This run uses the IHP SG13G2 PDK with a modified .lib file. The gates' delay, capacitance and power values were changed, so the results differ from those of the original IHP SG13G2. The other PDK files (.lef, .gds, wire RC) are unchanged.

<file path="src/rtl/avalon_master_arbiter.sv">
// ---------------------------------------------------------------------------
// avalon_master_arbiter
//
// Purpose:
//   Shares one downstream Avalon master interface between two requesters.
//   The arbiter grants one requester, issues its command to the downstream
//   side for one cycle, and then waits for the downstream completion pulse.
//   It returns that completion, together with the read data, to the granted
//   requester. Ties go round-robin by default.
//
// Configuration macro:
//   ARB_FIXED_PRIORITY_EN - when defined, requester 0 always wins a tie and
//                           the round-robin pointer is not built.
//
// Ports:
//   clk, reset                      clock; synchronous active-high reset
//   sN_leer / sN_escribir           requester N read / write request (level)
//   sN_direccion                    requester N address
//   sN_datos_escribir               requester N write data
//   sN_datos_leidos                 last read data delivered to requester N
//   sN_completada                   one-cycle completion pulse to requester N
//   m_leer / m_escribir             downstream command (one cycle)
//   m_direccion, m_datos_escribir   downstream address / write data
//   m_datos_leidos                  downstream read data
//   m_transaccion_completada        downstream completion pulse
//   concesion                       one-hot grant (bit N = requester N)
// ---------------------------------------------------------------------------
// state    | meaning
// ---------+-------------------------------------------------------------
// E_LIBRE  | idle; no grant; choose a winner when any request is present
// E_EMITIR | single cycle; drive the winner's command downstream
// E_ESPERA | command withdrawn; wait for m_transaccion_completada
// ---------------------------------------------------------------------------
module avalon_master_arbiter #(
    parameter int DATA_BITS    = 8,
    parameter int ADDRESS_BITS = 5
) (
    input  logic                    clk,
    input  logic                    reset,

    input  logic                    s0_leer,
    input  logic                    s0_escribir,
    input  logic [ADDRESS_BITS-1:0] s0_direccion,
    input  logic [DATA_BITS-1:0]    s0_datos_escribir,
    output logic [DATA_BITS-1:0]    s0_datos_leidos,
    output logic                    s0_completada,

    input  logic                    s1_leer,
    input  logic                    s1_escribir,
    input  logic [ADDRESS_BITS-1:0] s1_direccion,
    input  logic [DATA_BITS-1:0]    s1_datos_escribir,
    output logic [DATA_BITS-1:0]    s1_datos_leidos,
    output logic                    s1_completada,

    output logic                    m_leer,
    output logic                    m_escribir,
    output logic [ADDRESS_BITS-1:0] m_direccion,
    output logic [DATA_BITS-1:0]    m_datos_escribir,
    input  logic [DATA_BITS-1:0]    m_datos_leidos,
    input  logic                    m_transaccion_completada,

    output logic [1:0]              concesion
);

    typedef enum logic [1:0] {
        E_LIBRE  = 2'b00,
        E_EMITIR = 2'b01,
        E_ESPERA = 2'b10
    } estado_t;

    estado_t estado;
    estado_t estado_sig;

    logic [1:0]           pendiente;
    logic                 ganador;
    logic                 fin;
    logic                 sel;
    logic                 sel_leer;
    logic                 sel_escribir;
    logic [DATA_BITS-1:0] hold0;
    logic [DATA_BITS-1:0] hold1;

    assign pendiente = {s1_leer | s1_escribir, s0_leer | s0_escribir};

    // concesion is one-hot whenever it is nonzero, so bit 1 alone selects
    // the granted requester.
    assign sel          = concesion[1];
    assign sel_leer     = sel ? s1_leer     : s0_leer;
    assign sel_escribir = sel ? s1_escribir : s0_escribir;

    // A completion counts only while a command is outstanding.
    assign fin = (estado == E_ESPERA) && m_transaccion_completada;

`ifdef ARB_FIXED_PRIORITY_EN
    assign ganador = ~pendiente[0];
`else
    logic ultimo;

    always_comb begin
        if (&pendiente) begin
            ganador = ~ultimo;
        end else begin
            ganador = ~pendiente[0];
        end
    end

    always_ff @(posedge clk) begin
        if (reset) begin
            ultimo <= 1'b1;
        end else if (estado == E_LIBRE && |pendiente) begin
            ultimo <= ganador;
        end
    end
`endif

    // State register.
    always_ff @(posedge clk) begin
        if (reset) begin
            estado <= E_LIBRE;
        end else begin
            estado <= estado_sig;
        end
    end

    // Next-state logic.
    always_comb begin
        estado_sig = E_LIBRE;
        case (estado)
            E_LIBRE:  estado_sig = (|pendiente) ? E_EMITIR : E_LIBRE;
            E_EMITIR: estado_sig = E_ESPERA;
            E_ESPERA: estado_sig = m_transaccion_completada ? E_LIBRE : E_ESPERA;
            default:  estado_sig = E_LIBRE;
        endcase
    end

    // Grant and read-data hold registers.
    always_ff @(posedge clk) begin
        if (reset) begin
            concesion <= 2'b00;
            hold0     <= '0;
            hold1     <= '0;
        end else begin
            if (estado == E_LIBRE && |pendiente) begin
                concesion <= ganador ? 2'b10 : 2'b01;
            end else if (estado_sig == E_LIBRE) begin
                concesion <= 2'b00;
            end

            if (fin && !sel) begin
                hold0 <= m_datos_leidos;
            end
            if (fin && sel) begin
                hold1 <= m_datos_leidos;
            end
        end
    end

    // Output logic.
    always_comb begin
        m_leer           = 1'b0;
        m_escribir       = 1'b0;
        m_direccion      = '0;
        m_datos_escribir = '0;
        s0_completada    = 1'b0;
        s1_completada    = 1'b0;
        s0_datos_leidos  = hold0;
        s1_datos_leidos  = hold1;

        case (estado)
            E_EMITIR: begin
                // A simultaneous read and write is issued as a write.
                m_leer           = sel_leer & ~sel_escribir;
                m_escribir       = sel_escribir;
                m_direccion      = sel ? s1_direccion      : s0_direccion;
                m_datos_escribir = sel ? s1_datos_escribir : s0_datos_escribir;
            end
            E_ESPERA: begin
                m_direccion      = sel ? s1_direccion      : s0_direccion;
                m_datos_escribir = sel ? s1_datos_escribir : s0_datos_escribir;
                if (fin) begin
                    if (sel) begin
                        s1_completada   = 1'b1;
                        s1_datos_leidos = m_datos_leidos;
                    end else begin
                        s0_completada   = 1'b1;
                        s0_datos_leidos = m_datos_leidos;
                    end
                end
            end
            default: begin
            end
        endcase
    end

endmodule

</file>
<file path="config.mk">
export PLATFORM = ihp-sg13g2
export DESIGN_NAME = avalon_master_arbiter
export DESIGN_NICKNAME = d
export VERILOG_FILES = /design/src/rtl/avalon_master_arbiter.sv
export SDC_FILE = /design/constraint.sdc
export NUM_CORES = 1
export LEC_CHECK = 0
export BUFFER_PORTS_ARGS = -buffer_cell sg13g2_buf_4
export CORE_UTILIZATION = 35
export DETAILED_ROUTE_END_ITERATION = 8
export GPL_TIMING_DRIVEN = 0
export HOLD_SLACK_MARGIN = 0.03
export LIB_FILES = /design/modified/sg13g2_stdcell_typ_1p20V_25C.lib
export PLACE_DENSITY_LB_ADDON = 0.2
export SYNTH_ARGS = -nofsm -noshare
export SYNTH_HDL_FRONTEND = slang
export SYNTH_SLANG_ARGS = --single-unit
</file>
<file path="constraint.sdc">
create_clock -name clk -period 0.88 [get_ports clk]
set_input_delay 0.22 -clock clk [delete_from_list [all_inputs] [get_ports clk]]
set_output_delay 0.22 -clock clk [all_outputs]
set_load 0.05 [all_outputs]
</file>
<file path="ihp-sg13g2_excerpts/config.mk">
# From ihp-sg13g2/config.mk (excerpt)
# A value set with ?= is a default, which the design's own settings replace.
export DONT_USE_CELLS += \
sg13g2_lgcp_1 \
sg13g2_sighold \
sg13g2_slgcp_1 \
sg13g2_dfrbp_2
export MIN_ROUTING_LAYER    ?= Metal2
export MAX_ROUTING_LAYER    ?= Metal5
</file>
<file path="ihp-sg13g2_excerpts/tech.lef">
# From ihp-sg13g2/lef/sg13g2_tech.lef (excerpt)
LAYER Metal2
  TYPE ROUTING ;
  DIRECTION VERTICAL ;
  PITCH 0.48 ;
  WIDTH 0.20 ;
END Metal2
LAYER Metal3
  TYPE ROUTING ;
  DIRECTION HORIZONTAL ;
  PITCH 0.42 ;
  WIDTH 0.20 ;
END Metal3
LAYER Metal4
  TYPE ROUTING ;
  DIRECTION VERTICAL ;
  PITCH 0.48 ;
  WIDTH 0.20 ;
END Metal4
LAYER Metal5
  TYPE ROUTING ;
  DIRECTION HORIZONTAL ;
  PITCH 0.42 ;
  WIDTH 0.20 ;
END Metal5
# From ihp-sg13g2/lef/sg13g2_stdcell.lef (excerpt)
SITE CoreSite
  CLASS CORE ;
  SIZE 0.48 BY 3.78 ;
END CoreSite
</file>
<file path="ihp-sg13g2_excerpts/setRC.tcl">
# From ihp-sg13g2/setRC.tcl (excerpt)
# Resistance in kohm and capacitance in pF, per um of wire. Final timing uses extracted values instead.
set_layer_rc -layer Metal2 -resistance 2.53519E-03 -capacitance 1.69121E-04
set_layer_rc -layer Metal3 -resistance 1.54329E-03 -capacitance 1.82832E-04
set_layer_rc -layer Metal4 -resistance 6.31424E-04 -capacitance 1.66454E-04
set_layer_rc -layer Metal5 -resistance 6.84051E-04 -capacitance 8.57431E-05
set_wire_rc -signal -resistance 2.07259E-03 -capacitance 1.73072E-04
set_wire_rc -clock -resistance 2.48603E-03 -capacitance 1.44812E-04
</file>
<file path="ihp-sg13g2_excerpts/modified/cells.lib">
/* Modified .lib (not the original IHP SG13G2 values) */
/* An excerpt, not the whole library; the values are the modified ones that the flow read. It holds,
   for a selection of cell families, the type with the most instances after synthesis of the first
   run. It also covers part of the worst setup path after synthesis of the first run. Delay tables
   are given for some arcs of that path, cut to the rows and columns near its slews and loads. Where
   several tables fit an arc's edges, the slowest sets its delay; tables that set no delay on this
   path are left out. The other tables are samples, cut to their first index points. Everything else
   is left out. */
/* /design/modified/sg13g2_stdcell_typ_1p20V_25C.lib (modified) */
library (sg13g2_stdcell_typ_1p20V_25C) {
  delay_model : table_lookup;
  capacitive_load_unit (1,pf);
  leakage_power_unit : "1pW";
  time_unit : "1ns";
  voltage_unit : "1V";
  nom_voltage : 1.2;
  power_lut_template (POWER_7x7ds1) {
    variable_1 : input_transition_time;
    variable_2 : total_output_net_capacitance;
  }
  lu_table_template (TIMING_DELAY_7x7ds1) {
    variable_1 : input_net_transition;
    variable_2 : total_output_net_capacitance;
  }
  power_lut_template (passive_POWER_7x1ds1) {
    variable_1 : input_transition_time;
  }
  cell (sg13g2_a21oi_1) {
    area : 9.072;
    cell_leakage_power : 84.713;
    pin (Y) {
      direction : "output";
      function : "!((A1*A2)+B1)";
      timing () {
        related_pin : "A1";
        timing_sense : negative_unate;
        timing_type : combinational;
        cell_rise (TIMING_DELAY_7x7ds1) {
          index_1 ("0.0186, 0.0966");
          index_2 ("0.001, 0.0234");
          values ( \
            "0.0267388, 0.101861", \
            "0.0414092, 0.120362" \
          );
        }
      }
    }
    pin (A1) {
      direction : "input";
      capacitance : 0.00301392;
    }
    pin (A2) {
      direction : "input";
      capacitance : 0.00304949;
    }
    pin (B1) {
      direction : "input";
      capacitance : 0.00287829;
    }
  }
  cell (sg13g2_and2_1) {
    area : 9.072;
    cell_leakage_power : 93.5748;
    pin (X) {
      direction : "output";
      function : "(A*B)";
      timing () {
        related_pin : "A";
        timing_sense : positive_unate;
        timing_type : combinational;
        cell_rise (TIMING_DELAY_7x7ds1) {
          index_1 ("0.0186, 0.0966, 0.174");
          index_2 ("0.001, 0.0234");
          values ( \
            "0.0656345, 0.133731", \
            "0.0975023, 0.166563", \
            "0.118415, 0.188293" \
          );
        }
      }
    }
    pin (A) {
      direction : "input";
      capacitance : 0.00241543;
    }
    pin (B) {
      direction : "input";
      capacitance : 0.00240931;
    }
  }
  cell (sg13g2_buf_1) {
    area : 7.2576;
    cell_leakage_power : 113.627;
    pin (X) {
      direction : "output";
      function : "A";
    }
    pin (A) {
      direction : "input";
      capacitance : 0.00185598;
    }
  }
  cell (sg13g2_buf_2) {
    area : 9.072;
    pin (X) {
      direction : "output";
      function : "A";
      timing () {
        related_pin : "A";
        timing_sense : positive_unate;
        timing_type : combinational;
        cell_rise (TIMING_DELAY_7x7ds1) {
          index_1 ("0.174, 0.3294");
          index_2 ("0.001, 0.0468, 0.078");
          values ( \
            "0.0930091, 0.150439, 0.185028", \
            "0.120706, 0.181476, 0.215503" \
          );
        }
      }
    }
    pin (A) {
      direction : "input";
      capacitance : 0.00214779;
    }
  }
  cell (sg13g2_buf_8) {
    area : 23.5872;
    pin (X) {
      direction : "output";
      function : "A";
      timing () {
        related_pin : "A";
        timing_sense : positive_unate;
        timing_type : combinational;
        cell_rise (TIMING_DELAY_7x7ds1) {
          index_1 ("0.0966, 0.174");
          index_2 ("0.001, 0.1872");
          values ( \
            "0.074006, 0.132479", \
            "0.093438, 0.153462" \
          );
        }
      }
    }
    pin (A) {
      direction : "input";
      capacitance : 0.00702394;
    }
  }
  cell (sg13g2_dfrbpq_1) {
    area : 48.9888;
    cell_leakage_power : 678.986;
    pin (Q) {
      direction : "output";
      function : "IQ";
      timing () {
        related_pin : "CLK";
        timing_sense : non_unate;
        timing_type : rising_edge;
        cell_rise (TIMING_DELAY_7x7ds1) {
          index_1 ("0.0186, 0.0966");
          index_2 ("0.039, 0.0648");
          values ( \
            "0.222492, 0.282863", \
            "0.254633, 0.314703" \
          );
        }
      }
    }
    pin (CLK) {
      direction : "input";
      capacitance : 0.00252041;
      internal_power () {
        rise_power (passive_POWER_7x1ds1) {
          index_1 ("0.0186, 0.0966, 0.174");
          values ( \
            "0.0079537, 0.00767556, 0.00769457" \
          );
        }
      }
    }
    pin (D) {
      direction : "input";
      capacitance : 0.00129185;
    }
    pin (RESET_B) {
      direction : "input";
      capacitance : 0.00462886;
    }
    ff (IQ,IQN) {
      clear : "RESET_B'";
      clocked_on : "CLK";
      next_state : "D";
    }
  }
  cell (sg13g2_inv_1) {
    area : 5.4432;
    cell_leakage_power : 59.853;
    pin (Y) {
      direction : "output";
      function : "!(A)";
    }
    pin (A) {
      direction : "input";
      capacitance : 0.0029248;
    }
  }
  cell (sg13g2_inv_2) {
    area : 7.2576;
    pin (Y) {
      direction : "output";
      function : "!(A)";
      timing () {
        related_pin : "A";
        timing_sense : negative_unate;
        timing_type : combinational;
        cell_fall (TIMING_DELAY_7x7ds1) {
          index_1 ("0.0186, 0.0966, 0.174");
          index_2 ("0.001, 0.0468, 0.078");
          values ( \
            "0.0141883, 0.0587669, 0.0870479", \
            "0.0280588, 0.0961442, 0.127133", \
            "0.035229, 0.123976, 0.160402" \
          );
        }
      }
    }
    pin (A) {
      direction : "input";
      capacitance : 0.00578838;
    }
  }
  cell (sg13g2_mux2_1) {
    area : 18.144;
    cell_leakage_power : 219.242;
    pin (X) {
      direction : "output";
      function : "(!S*A0)+(S*A1)";
      timing () {
        related_pin : "S";
        timing_sense : negative_unate;
        timing_type : combinational;
        when : "(A0 * !A1)";
        cell_fall (TIMING_DELAY_7x7ds1) {
          index_1 ("0.0186, 0.0966, 0.174");
          index_2 ("0.0234, 0.039, 0.0648");
          values ( \
            "0.124857, 0.146895, 0.182419", \
            "0.145178, 0.16729, 0.20282", \
            "0.158083, 0.180286, 0.215792" \
          );
        }
      }
      internal_power () {
        related_pin : "S";
        rise_power (POWER_7x7ds1) {
          index_1 ("0.0186, 0.0966, 0.174");
          index_2 ("0.001, 0.0234, 0.039");
          values ( \
            "0.00726142, 0.0075659, 0.0075879", \
            "0.00718834, 0.00747738, 0.0075241", \
            "0.00716338, 0.00739578, 0.00744506" \
          );
        }
      }
    }
    pin (A0) {
      direction : "input";
      capacitance : 0.00241908;
    }
    pin (A1) {
      direction : "input";
      capacitance : 0.00250961;
    }
    pin (S) {
      direction : "input";
      capacitance : 0.00439377;
    }
  }
  cell (sg13g2_nand2_1) {
    area : 7.2576;
    cell_leakage_power : 50.3723;
    pin (Y) {
      direction : "output";
      function : "!(A*B)";
      timing () {
        related_pin : "A";
        timing_sense : negative_unate;
        timing_type : combinational;
        cell_rise (TIMING_DELAY_7x7ds1) {
          index_1 ("0.0186, 0.0966");
          index_2 ("0.001, 0.0234, 0.039");
          values ( \
            "0.0224908, 0.0859917, 0.128795", \
            "0.0432685, 0.128218, 0.172548" \
          );
        }
      }
    }
    pin (A) {
      direction : "input";
      capacitance : 0.00300137;
    }
    pin (B) {
      direction : "input";
      capacitance : 0.00309724;
    }
  }
  cell (sg13g2_nor2_2) {
    area : 10.8864;
    pin (Y) {
      direction : "output";
      function : "!(A+B)";
      timing () {
        related_pin : "A";
        timing_sense : negative_unate;
        timing_type : combinational;
        cell_rise (TIMING_DELAY_7x7ds1) {
          index_1 ("0.0186, 0.0966");
          index_2 ("0.001, 0.0234, 0.039, 0.0648");
          values ( \
            "0.0224549, 0.0605357, 0.0863892, 0.128957", \
            "0.035755, 0.0780319, 0.104339, 0.147148" \
          );
        }
      }
    }
    pin (A) {
      direction : "input";
      capacitance : 0.00661578;
    }
    pin (B) {
      direction : "input";
      capacitance : 0.00638892;
    }
  }
  cell (sg13g2_nor2b_1) {
    area : 9.072;
    cell_leakage_power : 80.76;
    pin (Y) {
      direction : "output";
      function : "!(A+!B_N)";
      internal_power () {
        related_pin : "B_N";
        rise_power (POWER_7x7ds1) {
          index_1 ("0.0186, 0.0966");
          index_2 ("0.001, 0.0234");
          values ( \
            "0.0044095, 0.00457853", \
            "0.00430881, 0.00452517" \
          );
        }
      }
    }
    pin (A) {
      direction : "input";
      capacitance : 0.00333277;
    }
    pin (B_N) {
      direction : "input";
      capacitance : 0.00258316;
    }
  }
  cell (sg13g2_o21ai_1) {
    area : 9.072;
    cell_leakage_power : 158.3;
    pin (Y) {
      direction : "output";
      function : "!((A1+A2)*B1)";
      timing () {
        related_pin : "A1";
        timing_sense : negative_unate;
        timing_type : combinational;
        cell_rise (TIMING_DELAY_7x7ds1) {
          index_1 ("0.0186, 0.0966");
          index_2 ("0.001, 0.0234, 0.039");
          values ( \
            "0.0594889, 0.199028, 0.294576", \
            "0.08486, 0.227868, 0.323668" \
          );
        }
      }
    }
    pin (A1) {
      direction : "input";
      capacitance : 0.00320297;
    }
    pin (A2) {
      direction : "input";
      capacitance : 0.00317357;
    }
    pin (B1) {
      direction : "input";
      capacitance : 0.00304915;
    }
  }
  cell (sg13g2_or3_2) {
    area : 14.5152;
    cell_leakage_power : 136.308;
    pin (X) {
      direction : "output";
      function : "(A+B+C)";
      timing () {
        related_pin : "A";
        timing_sense : positive_unate;
        timing_type : combinational;
        cell_rise (TIMING_DELAY_7x7ds1) {
          index_1 ("0.0186, 0.0966");
          index_2 ("0.001, 0.0468");
          values ( \
            "0.0670218, 0.133313", \
            "0.106421, 0.173348" \
          );
        }
      }
    }
    pin (A) {
      direction : "input";
      capacitance : 0.00243055;
    }
    pin (B) {
      direction : "input";
      capacitance : 0.00237025;
    }
    pin (C) {
      direction : "input";
      capacitance : 0.00225291;
    }
  }
  cell (sg13g2_tiehi) {
    area : 7.2576;
    cell_leakage_power : 45.8722;
    pin (L_HI) {
      direction : "output";
      function : "1";
    }
  }
}
</file>
The following results are with the modified .lib, not the original.
Cells and area after synthesis of the first run, for the excerpt's cell types
- cells by type (library cell ; number ; area (µm²)):
    nand2_1 ; 28 ; 203.2
    nor2b_1 ; 25 ; 226.8
    dfrbpq_1 ; 21 ; 1028.8
    mux2_1 ; 18 ; 326.6
    a21oi_1 ; 16 ; 145.2
    buf_1 ; 6 ; 43.5
    inv_1 ; 4 ; 21.8
    o21ai_1 ; 3 ; 27.2
    buf_8 ; 2 ; 47.2
    nor2_2 ; 2 ; 21.8
    and2_1 ; 2 ; 18.1
    or3_2 ; 1 ; 14.5
    buf_2 ; 1 ; 9.1
    inv_2 ; 1 ; 7.3
    tiehi ; 1 ; 7.3
    types not in the excerpt (10) ; 29 ; 435.5
    all cells ; 160 ; 2583.7

Worst setup path after synthesis of the first run, arc by arc
OpenSTA, ideal clock, no wires.
- path kind: reg-to-output
- launch clock arrival: 0.0000 ns
- arcs (library cell ; timing arc ; edges ; input transition (ns) ; fanout ; load (pF) ; cell delay (ns)):
    dfrbpq_1 ; CLK -> Q ; rise -> rise ; 0.0000 ; 2 ; 0.0522 ; 0.2457
    buf_2 ; A -> X ; rise -> rise ; 0.1835 ; 8 ; 0.0299 ; 0.1311
    inv_2 ; A -> Y ; rise -> fall ; 0.0595 ; 8 ; 0.0263 ; 0.0528
    nor2_2 ; A -> Y ; fall -> rise ; 0.0426 ; 8 ; 0.0381 ; 0.0905
    buf_8 ; A -> X ; rise -> rise ; 0.1036 ; 10 ; 0.0899 ; 0.1037
    mux2_1 ; S -> X ; rise -> fall ; 0.0474 ; 1 ; 0.0500 ; 0.1696
- arrival: 0.7934 ns
- required time: 0.6600 ns
- setup slack: -0.1334 ns

The following results are with the modified .lib, not the original.
==> reports/metrics.csv, run 1 <==
stage;metric;value;unit
yosys;sequential-to-total area share from yosys stat;39.8;%
clock_tree;CTS tree;done;
pwr;PwrDens;476;mW/mm^2
worst_setup_path;CP endpoint kind;output port;
timing;RSZ-0062 raised after global routing;true;
detailed_routing;DR DRC count;0;
grt;grt ovf;0;
place;Port Buffers;74;
timing;setup_tns;-4.45;ns
clock_tree;CTS buffer count;5;
place;dpl ws;-0.393;ns
detailed_routing;drt pass-1 iters;4;
worst_setup_path;origin of the critical flop-to-flop path;estado[0];
layout;Filler cells;330;
worst_setup_path;CP max FO;8;
timing;max-slew violations;0;
clock_tree;Clock Path Buffers;2;
grt;largest net degree at the start of global routing;9;
timing;Worst Max-Slew Pin Slew;0.169;ns
yosys;Yosys cell types;25;
floorplanning;Core ar.;0.00711;sq mm
run;max cap viols;0;
floorplanning;Cell Rows;22;
pwr;Worst IR Drop VDD;5.19;mV
timing;Fmax;936;MHz
hold_path;hold_sp;s0_escribir;
yosys;Yosys warnings;1;
worst_setup_path;cell family with most CP delay;buffers and inverters;
clock_tree;CTS clk-pin slew, worst paths;0.03;ns
timing;Final min period;1.07;ns
detailed_routing;1st-iter DRT viols;50;
yosys;Yosys reg bits;21;
grt;vias in the first global route;1631;
yosys;Cell Area, Synth;0.00258;sq mm
worst_setup_path;cells along the critical path;nand3b_1 > buf_2 > nor2_2 > buf_2 > buf_8 > mux2_2 > buf_8;
pwr;Pwr Total;2340;uW
layout;ant diodes;0;
floorplanning;IO Count;76;
timing;clock skew;0.00361;ns
place;RD Place Congestion;0.496;
floorplanning;Die X;121;microns
clock_tree;Clock Sinks;21;
layout;Post-Route Utilization;69.3;%
timing;pins over their fanout limit;0;
worst_setup_path;CP max stage cell;dfrbpq_2;
clock_tree;H-Tree Depth;2;
worst_setup_path;critical path data arrival time;0.85;ns
timing;Period Utilization, post-route;121;%
layout;share of cells above drive strength 1;52.2;%
timing;worst setup margin;-0.188;ns
clock_tree;Root Driver;buf_4;
floorplanning;Die Ht;121;microns
clock_tree;hold buffers post-CTS;0;
place;DP Wirelength;5.46;mm
outcome;failing checks;negative setup slack;
timing;# setup viols final;32;
layout;most frequent cells in the layout;47 x buf_4, 42 x buf_8, 30 x mux2_2, 27 x nand2_1, 25 x nor2b_1;
layout;Nets;341;
outcome;status;finished with violations;
pwr;leak pwr;0.177;uW
detailed_routing;Total Wirelength;7.39;mm
worst_setup_path;Worst Path Buf+Inv;4;
yosys;Mapped Avg Cell Area;16.1;sq um
worst_setup_path;CP peak stage delay;0.16;ns
timing;Fin. Hold Viols;0;
detailed_routing;vias after detailed routing;1516;
layout;commonest non-fill, non-tap cell in the layout;buf_4;
yosys;Gate Count Post-Synth;160;
worst_setup_path;nature of the critical path startpoint;register;
grt;initial antenna violation count;0;
timing;slew margin rel.;93.3;%
floorplanning;die area;0.0146;sq mm
detailed_routing;number of routed nets with antenna violations;0;
hold_path;hold crit path type;in2reg;
worst_setup_path;Crit. Startpoint;estado[0];
floorplanning;Starting Density;36.4;%
floorplanning;TAP cells;0;
grt;first-pass GRT wire length;11.3;mm
detailed_routing;DR WL/cell;24.5;microns
worst_setup_path;WS Path Type;reg2out;
worst_setup_path;Crit path required time;0.66;ns
layout;area growth from synthesis to layout;90.7;%
grt;global-route usage over all layers;7.17;%
detailed_routing;Vias/cell;5.04;
clock_tree;Clk Latency, worst-skew pair;0.14;ns
synthesized netlist by cell type, drive strengths merged:
library cell  number  share of area (%)
a21o               2               0.98
a21oi             16                5.6
a221oi             1               0.56
and2               2               0.70
and4               1               0.56
buf                9                3.9
dfrbpq            21                 40
inv                5                1.1
mux2              32                 23
nand2             28                7.9
nand2b             2               0.70
nand3              1               0.35
nand3b             2               0.98
nor2               5                1.7
nor2b             25                8.8
nor3               2               0.70
o21ai              3                1.1
or2                1               0.35
or3                1               0.56
tiehi              1               0.28
sequential cells by signal (all words and copies together), names as in the netlist:
| signal | cells |
|---|---|
| hold0 | 8 |
| ultimo | 1 |
| concesion | 2 |
| hold1 | 8 |
| estado | 2 |
cell families (layout without fill, tap and decap cells):
family / Yosys count / in the layout / synth area share (%)
buf+inv: 14 / 135 / 4.99
mux: 32 / 32 / 23.5
flops: 21 / 21 / 39.8
other cells: 1 / 21 / 0.281
compound gates: 22 / 22 / 8.22
simple gates: 70 / 70 / 23.2
power breakdown:
| group | total (uW) | switching [uW] | internal (uW) |
|---|---|---|---|
| registers | 976 | 13.0 | 963 |
| logic | 926 | 431 | 495 |
| clock network | 441 | 216 | 225 |
routing by layer:
layer	vias up	share of wire (%)	routed length (microns)	GRT usage [%]
Metal5	-	0	0	0
Metal1	818	-	-	-
Metal3	17	36	2660	10.0
Metal4	0	1.7	124	0
Metal2	681	62	4600	19.9
repair_timing:
| item | CTS | global route |
|---|---|---|
| resized for setup | 69 | 17 |
| pin swaps | 4 | 3 |
| endpoints found under the setup margin | 34 | 41 |
| setup buffers | 31 | 6 |
per-stage QoR:
stage                     std cells  hold WS (ns)  cell area, sq um
after global placement          254         0.262              3900
final                           301         0.229              4930
after detailed placement        262         0.262              3950
after floorplan                 180         0.238              2820
after CTS                       300         0.222              4780
after global routing            301         0.229              4930
area by class of cell:
cell class / instances / area, sq um / area share, %
plain buffers: 8 / 111 / 2.25
clock buffers: 5 / 72.6 / 1.47
clock inverters: 3 / 16.3 / 0.331
inverters: 5 / 32.7 / 0.663
multi-input cells: 124 / 1530 / 31.2
flip-flops and latches: 21 / 1030 / 21.0
tie cells: 21 / 152 / 3.09
repair buffers: 114 / 1970 / 40.0
worst register-to-register path: stages, from the launching register on:
cell,delay [ns]
dfrbpq_2,0.16
nand3b_1,0.10
buf_2,0.08
nor2_2,0.05
buf_2,0.06
buf_2,0.06
buf_8,0.05
buf_2,0.05
buf_1,0.04
buf_1,0.05
buf_1,0.04
buf_1,0.05
buf_2,0.05
mux2_1,0.09
final timing paths:
kind	end	slack (ns)	depth (start not counted)
worst min-delay path	estado[0]	0.23	3
worst max-delay path	s0_datos_leidos[6]	-0.19	7
worst min register to register	ultimo	0.27	2
worst max register to register	hold0[2]	-0.13	13
(Power assumes the default switching activity.)
==> run 2, diff against run 1 <==
- CORE_ASPECT_RATIO: not set -> 1.5
- RECOVER_POWER: not set -> 50
- clock period: 0.88 -> 1.1 ns (I/O delays scaled with it)
The following results are with the modified .lib, not the original.
==> run 2 against run 1 <==
The run now ends clean. Via count decreased by 9.0%. Power shrank 27%. Routed wire length decreased by 10%. Combinational power is 36% lower. Die area is 0.85% higher. Non-clock buffer count is 18 lower. Critical path depth stayed put. Register-to-register slack improved by 0.44 ns. Largest power group unchanged.
==> reports/metrics.csv, run 2 (same netlist as run 1, synthesis figures left out) <==
stage;metric;value;unit
outcome;status;complete, no violations;
hold_path;hold crit path type;reg2reg;
grt;global-route usage over all layers;6.30;%
timing;Final min period;1.08;ns
timing;pins over their fanout limit;0;
layout;share of cells above drive strength 1;39.6;%
grt;vias in the first global route;1430;
layout;Regs by FF count;hold0 (8), hold1 (8);
detailed_routing;WL Metal4;150;microns
layout;post-route insts no fill;283;
worst_setup_path;critical path data arrival time;0.81;ns
grt;gr busiest metal;Metal2;
grt;first-pass GRT wire length;9.92;mm
timing;Fmax;923;MHz
place;placed inst area;0.00386;sq mm
pwr;logic gate share of total power;34.4;%
timing;worst setup margin;0.0168;ns
pwr;Pwr Total;1720;uW
floorplanning;Starting Density;36.4;%
layout;post-route cell area;0.00434;sq mm
grt;GR Util Metal2;17.9;%
clock_tree;CTS tree;done;
timing;# setup viols final;0;
timing;RSZ-0062 raised after global routing;true;
layout;Filler cells;380;
pwr;P_sw;484;uW
timing;Fin. Hold Viols;0;
clock_tree;Clock Path Buffers;2;
floorplanning;Die Ht;140;microns
grt;Metal3 Use GR;8.45;%
pwr;PwrDens;395;mW/mm^2
detailed_routing;drt pass-1 iters;4;
floorplanning;TAP cells;0;
detailed_routing;number of routed nets with antenna violations;0;
clock_tree;Clk Latency, worst-skew pair;0.14;ns
pwr;cell-internal power;1230;uW
floorplanning;Core ar.;0.00710;sq mm
timing;Period Utilization, post-route;98.5;%
grt;largest net degree at the start of global routing;9;
run;max cap viols;0;
detailed_routing;vias after detailed routing;1380;
pwr;Reg power frac;45.5;%
worst_setup_path;Crit path required time;0.82;ns
worst_setup_path;nature of the critical path startpoint;register;
worst_setup_path;CP max FO;8;
place;Port Buffers;74;
layout;Nets;323;
detailed_routing;DR DRC count;0;
detailed_routing;wl on Metal2;4.14;mm
place;placed cells;262;
place;dpl ws;-0.250;ns
place;RD Place Congestion;0.536;
pwr;leak pwr;0.184;uW
floorplanning;IO Count;76;
worst_setup_path;WS Path Type;reg2out;
timing;Worst Max-Slew Pin Slew;0.179;ns
place;DP Wirelength;5.45;mm
clock_tree;H-Tree Depth;2;
grt;grt ovf;0;
detailed_routing;Metal3 WL;2.35;mm
timing;max-slew violations;0;
pwr;switching share of power;28.2;%
grt;initial antenna violation count;0;
clock_tree;Root Driver;buf_4;
pwr;part of the power in the clock network;20.1;%
detailed_routing;Total Wirelength;6.64;mm
detailed_routing;1st-iter DRT viols;77;
detailed_routing;DR WL/cell;23.5;microns
layout;most frequent cells in the layout;61 x buf_4, 27 x nand2_1, 25 x nor2b_1, 22 x buf_8;
worst_setup_path;CP endpoint kind;output port;
clock_tree;CTS clk-pin slew, worst paths;0.03;ns
layout;commonest non-fill, non-tap cell in the layout;buf_4;
clock_tree;CTS buffer count;5;
layout;ant diodes;0;
timing;clock skew;0.00266;ns
clock_tree;Clock Sinks;21;
timing;slew margin rel.;92.9;%
floorplanning;Die X;105;microns
clock_tree;hold buffers post-CTS;0;
floorplanning;Cell Rows;27;
pwr;Worst IR Drop VDD;4.84;mV
floorplanning;die area;0.0147;sq mm
detailed_routing;Vias/cell;4.88;
layout;area growth from synthesis to layout;68.1;%
grt;Metal4 Track Usage GR;0;%
==> run 2: changes by cell type in the layout (fill, tap and decap cells not counted), sizes merged <==
cell and change:
buf -18
==> run 2: critical path, cell delays in order (launching register included) <==
cell	delay (ns)
dfrbpq_2	0.16
nand3b_1	0.09
buf_2	0.07
nor2_2	0.05
buf_8	0.06
buf_16	0.05
mux2_1	0.10
buf_8	0.07
==> run 2: final timing paths <==
check,to,slack [ns],startpoint,depth (start not counted)
worst max-delay path,s1_datos_leidos[5],0.02,estado[0],7
worst min-delay path,ultimo,0.26,ultimo,2
worst max register to register,hold1[2],0.31,estado[0],6
worst min register to register,ultimo,0.26,ultimo,2
==> run 2: cell type report <==
| class | count | area, sq um | share of cell area [%] |
|---|---|---|---|
| Clock inverter | 3 | 16.3 | 0.376 |
| Timing Repair Buffer | 96 | 1500 | 34.5 |
| Multi-Input combinational cell | 124 | 1440 | 33.0 |
| Sequential cell | 21 | 1030 | 23.8 |
| Tie cell | 21 | 152 | 3.51 |
| Buffer | 8 | 102 | 2.34 |
| Inverter | 5 | 32.7 | 0.752 |
| Clock buffer | 5 | 72.6 | 1.67 |
==> run 2: routing by layer <==
metal	part of all wire (%)	vias to the layer above
Metal2	62	573
Metal1	-	783
Metal3	35	24
Metal5	0	-
Metal4	2.3	0
==> run 2: stage by stage <==
stage / hold WS [ns] / setup TNS, ns / utilization (%)
floorplan: 0.238 / 0 / -
global placement: 0.253 / -1.19 / 53.5
detailed placement: 0.257 / -3.43 / 54.4
CTS: 0.265 / 0 / 57.7
global route: 0.278 / -0.592 / 61.1
finish: 0.264 / 0 / 61.1
==> run 2: repair_timing <==
action                     4_1_cts  5_1_grt
resized for setup               19       25
setup endpoints to repair       29       22
pin swaps                        3        2
setup buffers                    6        8
==> run 2: power groups by stage <==
stage               Clock, uW  Sequential (uW)  Combinational (uW)
CTS                       354              782                 549
detailed placement          0              790                 522
global placement            0              790                 510
floorplan                   0              799                 276
finish                    345              782                 591
global route              396              783                 630
==> run 3, diff against run 2 <==
- CORE_ASPECT_RATIO: 1.5 -> not set
- CORE_UTILIZATION: 35 -> 45
- PLACE_DENSITY: not set -> 0.76
- PLACE_DENSITY_LB_ADDON: 0.2 -> not set
The following results are with the modified .lib, not the original.
==> run 3 against run 2 <==
Largest power group unchanged. Via count rose by 8.0%. Combinational power rose by 7.4%. Global-route usage rose by 1.4 points. Register-to-register slack got worse by 0.11 ns. Sequential share of layout area barely moved. Critical path type unchanged. Highest routed layer is now Metal5.
==> reports/metrics.csv, run 3 (same netlist as run 1, synthesis figures left out) <==
stage;metric;value;unit
clock_tree;CTS tree;done;
worst_setup_path;CP max stage cell;dfrbpq_2;
layout;Nets;322;
worst_setup_path;CP peak stage delay;0.17;ns
pwr;Reg power frac;44.3;%
layout;Filler cells;231;
pwr;switching share of power;28.8;%
worst_setup_path;origin of the critical flop-to-flop path;estado[0];
worst_setup_path;CP endpoint kind;output port;
detailed_routing;drt pass-1 iters;4;
timing;RSZ-0062 raised after global routing;true;
floorplanning;IO Count;76;
grt;first-pass GRT wire length;10.2;mm
timing;slew margin rel.;93.0;%
layout;commonest non-fill, non-tap cell in the layout;buf_4;
grt;initial antenna violation count;0;
grt;largest net degree at the start of global routing;9;
clock_tree;CTS clk-pin slew, worst paths;0.03;ns
timing;Worst Max-Slew Pin Slew;0.176;ns
worst_setup_path;nature of the critical path startpoint;register;
hold_path;worst hold path endpoint;ultimo;
clock_tree;Clk Latency, worst-skew pair;0.15;ns
worst_setup_path;worst-case reg-to-reg path depth;6;
worst_setup_path;R2R Path End;hold1[2];
place;dpl ws;-0.251;ns
layout;Regs by FF count;hold0 (8), hold1 (8);
grt;global-route usage over all layers;7.73;%
hold_path;hold path cells;2;
layout;share of cells above drive strength 1;41.8;%
timing;Fin. Hold Viols;0;
grt;grt ovf;0;
outcome;status;complete, no violations;
detailed_routing;Vias/cell;5.28;
clock_tree;CTS buffer count;5;
timing;clock skew;0.00229;ns
detailed_routing;wl on Metal2;3.57;mm
detailed_routing;vias after detailed routing;1490;
floorplanning;TAP cells;0;
detailed_routing;1st-iter DRT viols;77;
grt;vias in the first global route;1548;
timing;Final min period;1.10;ns
floorplanning;Starting Density;47.7;%
pwr;logic gate share of total power;35.9;%
floorplanning;Cell Rows;19;
detailed_routing;number of routed nets with antenna violations;0;
floorplanning;Core ar.;0.00541;sq mm
pwr;cell-internal power;1260;uW
place;DP Wirelength;5.33;mm
place;Port Buffers;74;
worst_setup_path;CP max FO;8;
layout;area growth from synthesis to layout;68.2;%
worst_setup_path;Worst path most repeated cell;buf_8;
worst_setup_path;Crit path required time;0.82;ns
pwr;PwrDens;407;mW/mm^2
worst_setup_path;cells along the critical path;nand2b_1 > and2_2 > buf_1 > buf_8 > a21oi_1 > buf_8;
detailed_routing;WL Metal4;157;microns
layout;Post-Route Utilization;80.3;%
worst_setup_path;Worst Path Buf+Inv;3;
floorplanning;Die Ht;111;microns
pwr;leak pwr;0.104;uW
layout;Reg area;0.00103;sq mm
timing;Period Utilization, post-route;99.8;%
worst_setup_path;cell family with most CP delay;buffers and inverters;
worst_setup_path;critical path data arrival time;0.82;ns
pwr;Worst IR Drop VDD;1.94;mV
clock_tree;Clock Path Buffers;2;
clock_tree;Clock Sinks;21;
layout;Multi-input gate area;0.00146;sq mm
pwr;part of the power in the clock network;19.8;%
layout;most frequent cells in the layout;58 x buf_4, 27 x nand2_1, 27 x buf_8, 25 x nor2b_1, 21 x tiehi;
clock_tree;Root Driver;buf_4;
run;max cap viols;0;
detailed_routing;Total Wirelength;7.17;mm
place;RD Place Congestion;0.613;
detailed_routing;DR DRC count;0;
clock_tree;H-Tree Depth;2;
worst_setup_path;WS Path Type;reg2out;
floorplanning;Die X;111;microns
layout;ant diodes;0;
detailed_routing;DR WL/cell;25.4;microns
timing;pins over their fanout limit;0;
timing;max-slew violations;0;
detailed_routing;Metal3 WL;3.44;mm
pwr;P_sw;510;uW
worst_setup_path;FF-to-FF setup slack;0.20;ns
timing;# setup viols final;0;
floorplanning;die area;0.0123;sq mm
timing;Fmax;911;MHz
hold_path;hold_sp;ultimo;
timing;worst setup margin;0.00172;ns
hold_path;hold crit path type;reg2reg;
==> run 3: cell types whose count changed in the layout (fill, tap and decap cells not counted), sizes merged <==
| cell | previous run | this run |
|---|---|---|
| buf | 109 | 108 |
==> run 3: worst max-delay path by stage <==
stage / from / end / cells after the start
floorplan: concesion[1] / s1_datos_leidos[0] / 5
global placement: m_transaccion_completada / s1_datos_leidos[6] / 6
detailed placement: m_transaccion_completada / s1_datos_leidos[6] / 7
CTS: estado[1] / s0_datos_leidos[5] / 6
global route: estado[1] / m_datos_escribir[4] / 6
finish: estado[1] / m_datos_escribir[4] / 6
==> run 3: what timing repair did <==
action | CTS | global route
hold buffers | 0 | 0
pin swaps | 3 | 3
cloned | 0 | 0
setup endpoints to repair | 28 | 24
setup buffers | 7 | 7
resized for setup | 21 | 30
==> run 3: final cells by class <==
type,count,share of cell area (%)
multi-input cells,124,33.5
plain buffers,7,1.42
inverters,5,0.752
tie cells,21,3.51
flip-flops and latches,21,23.8
clock inverters,3,0.376
clock buffers,5,1.67
repair buffers,96,35.0
==> run 3: worst min-delay path, stage by stage (launching register included) <==
cell and delay [ns]:
dfrbpq_1 0.16, a21oi_1 0.03, o21ai_1 0.05
==> run 3: per-stage QoR <==
step / std cells / hold slack (ns) / total power, uW / setup TNS (ns) / cell area (sq um)
after floorplan: 180 / 0.238 / 1070 / 0 / 2730
after global placement: 254 / 0.253 / 1300 / -1.16 / 3800
after detailed placement: 262 / 0.258 / 1310 / -3.65 / 3860
after CTS: 275 / 0.266 / 1690 / 0 / 4070
after global routing: 282 / 0.280 / 1850 / -0.497 / 4350
final: 282 / 0.269 / 1770 / 0 / 4350
==> run 3: layer usage <==
| metal | track usage (%) | part of all wire (%) |
|---|---|---|
| Metal5 | 0 | 0.014 |
| Metal4 | 0 | 2.2 |
| Metal3 | 13.5 | 48 |
| Metal2 | 17.9 | 50 |
==> run 3: power groups by stage <==
stage / combinational (uW) / sequential [uW] / clock (uW)
floorplan: 276 / 799 / 0
global placement: 508 / 790 / 0
detailed placement: 519 / 791 / 0
CTS: 552 / 784 / 357
global route: 670 / 785 / 398
finish: 635 / 784 / 351
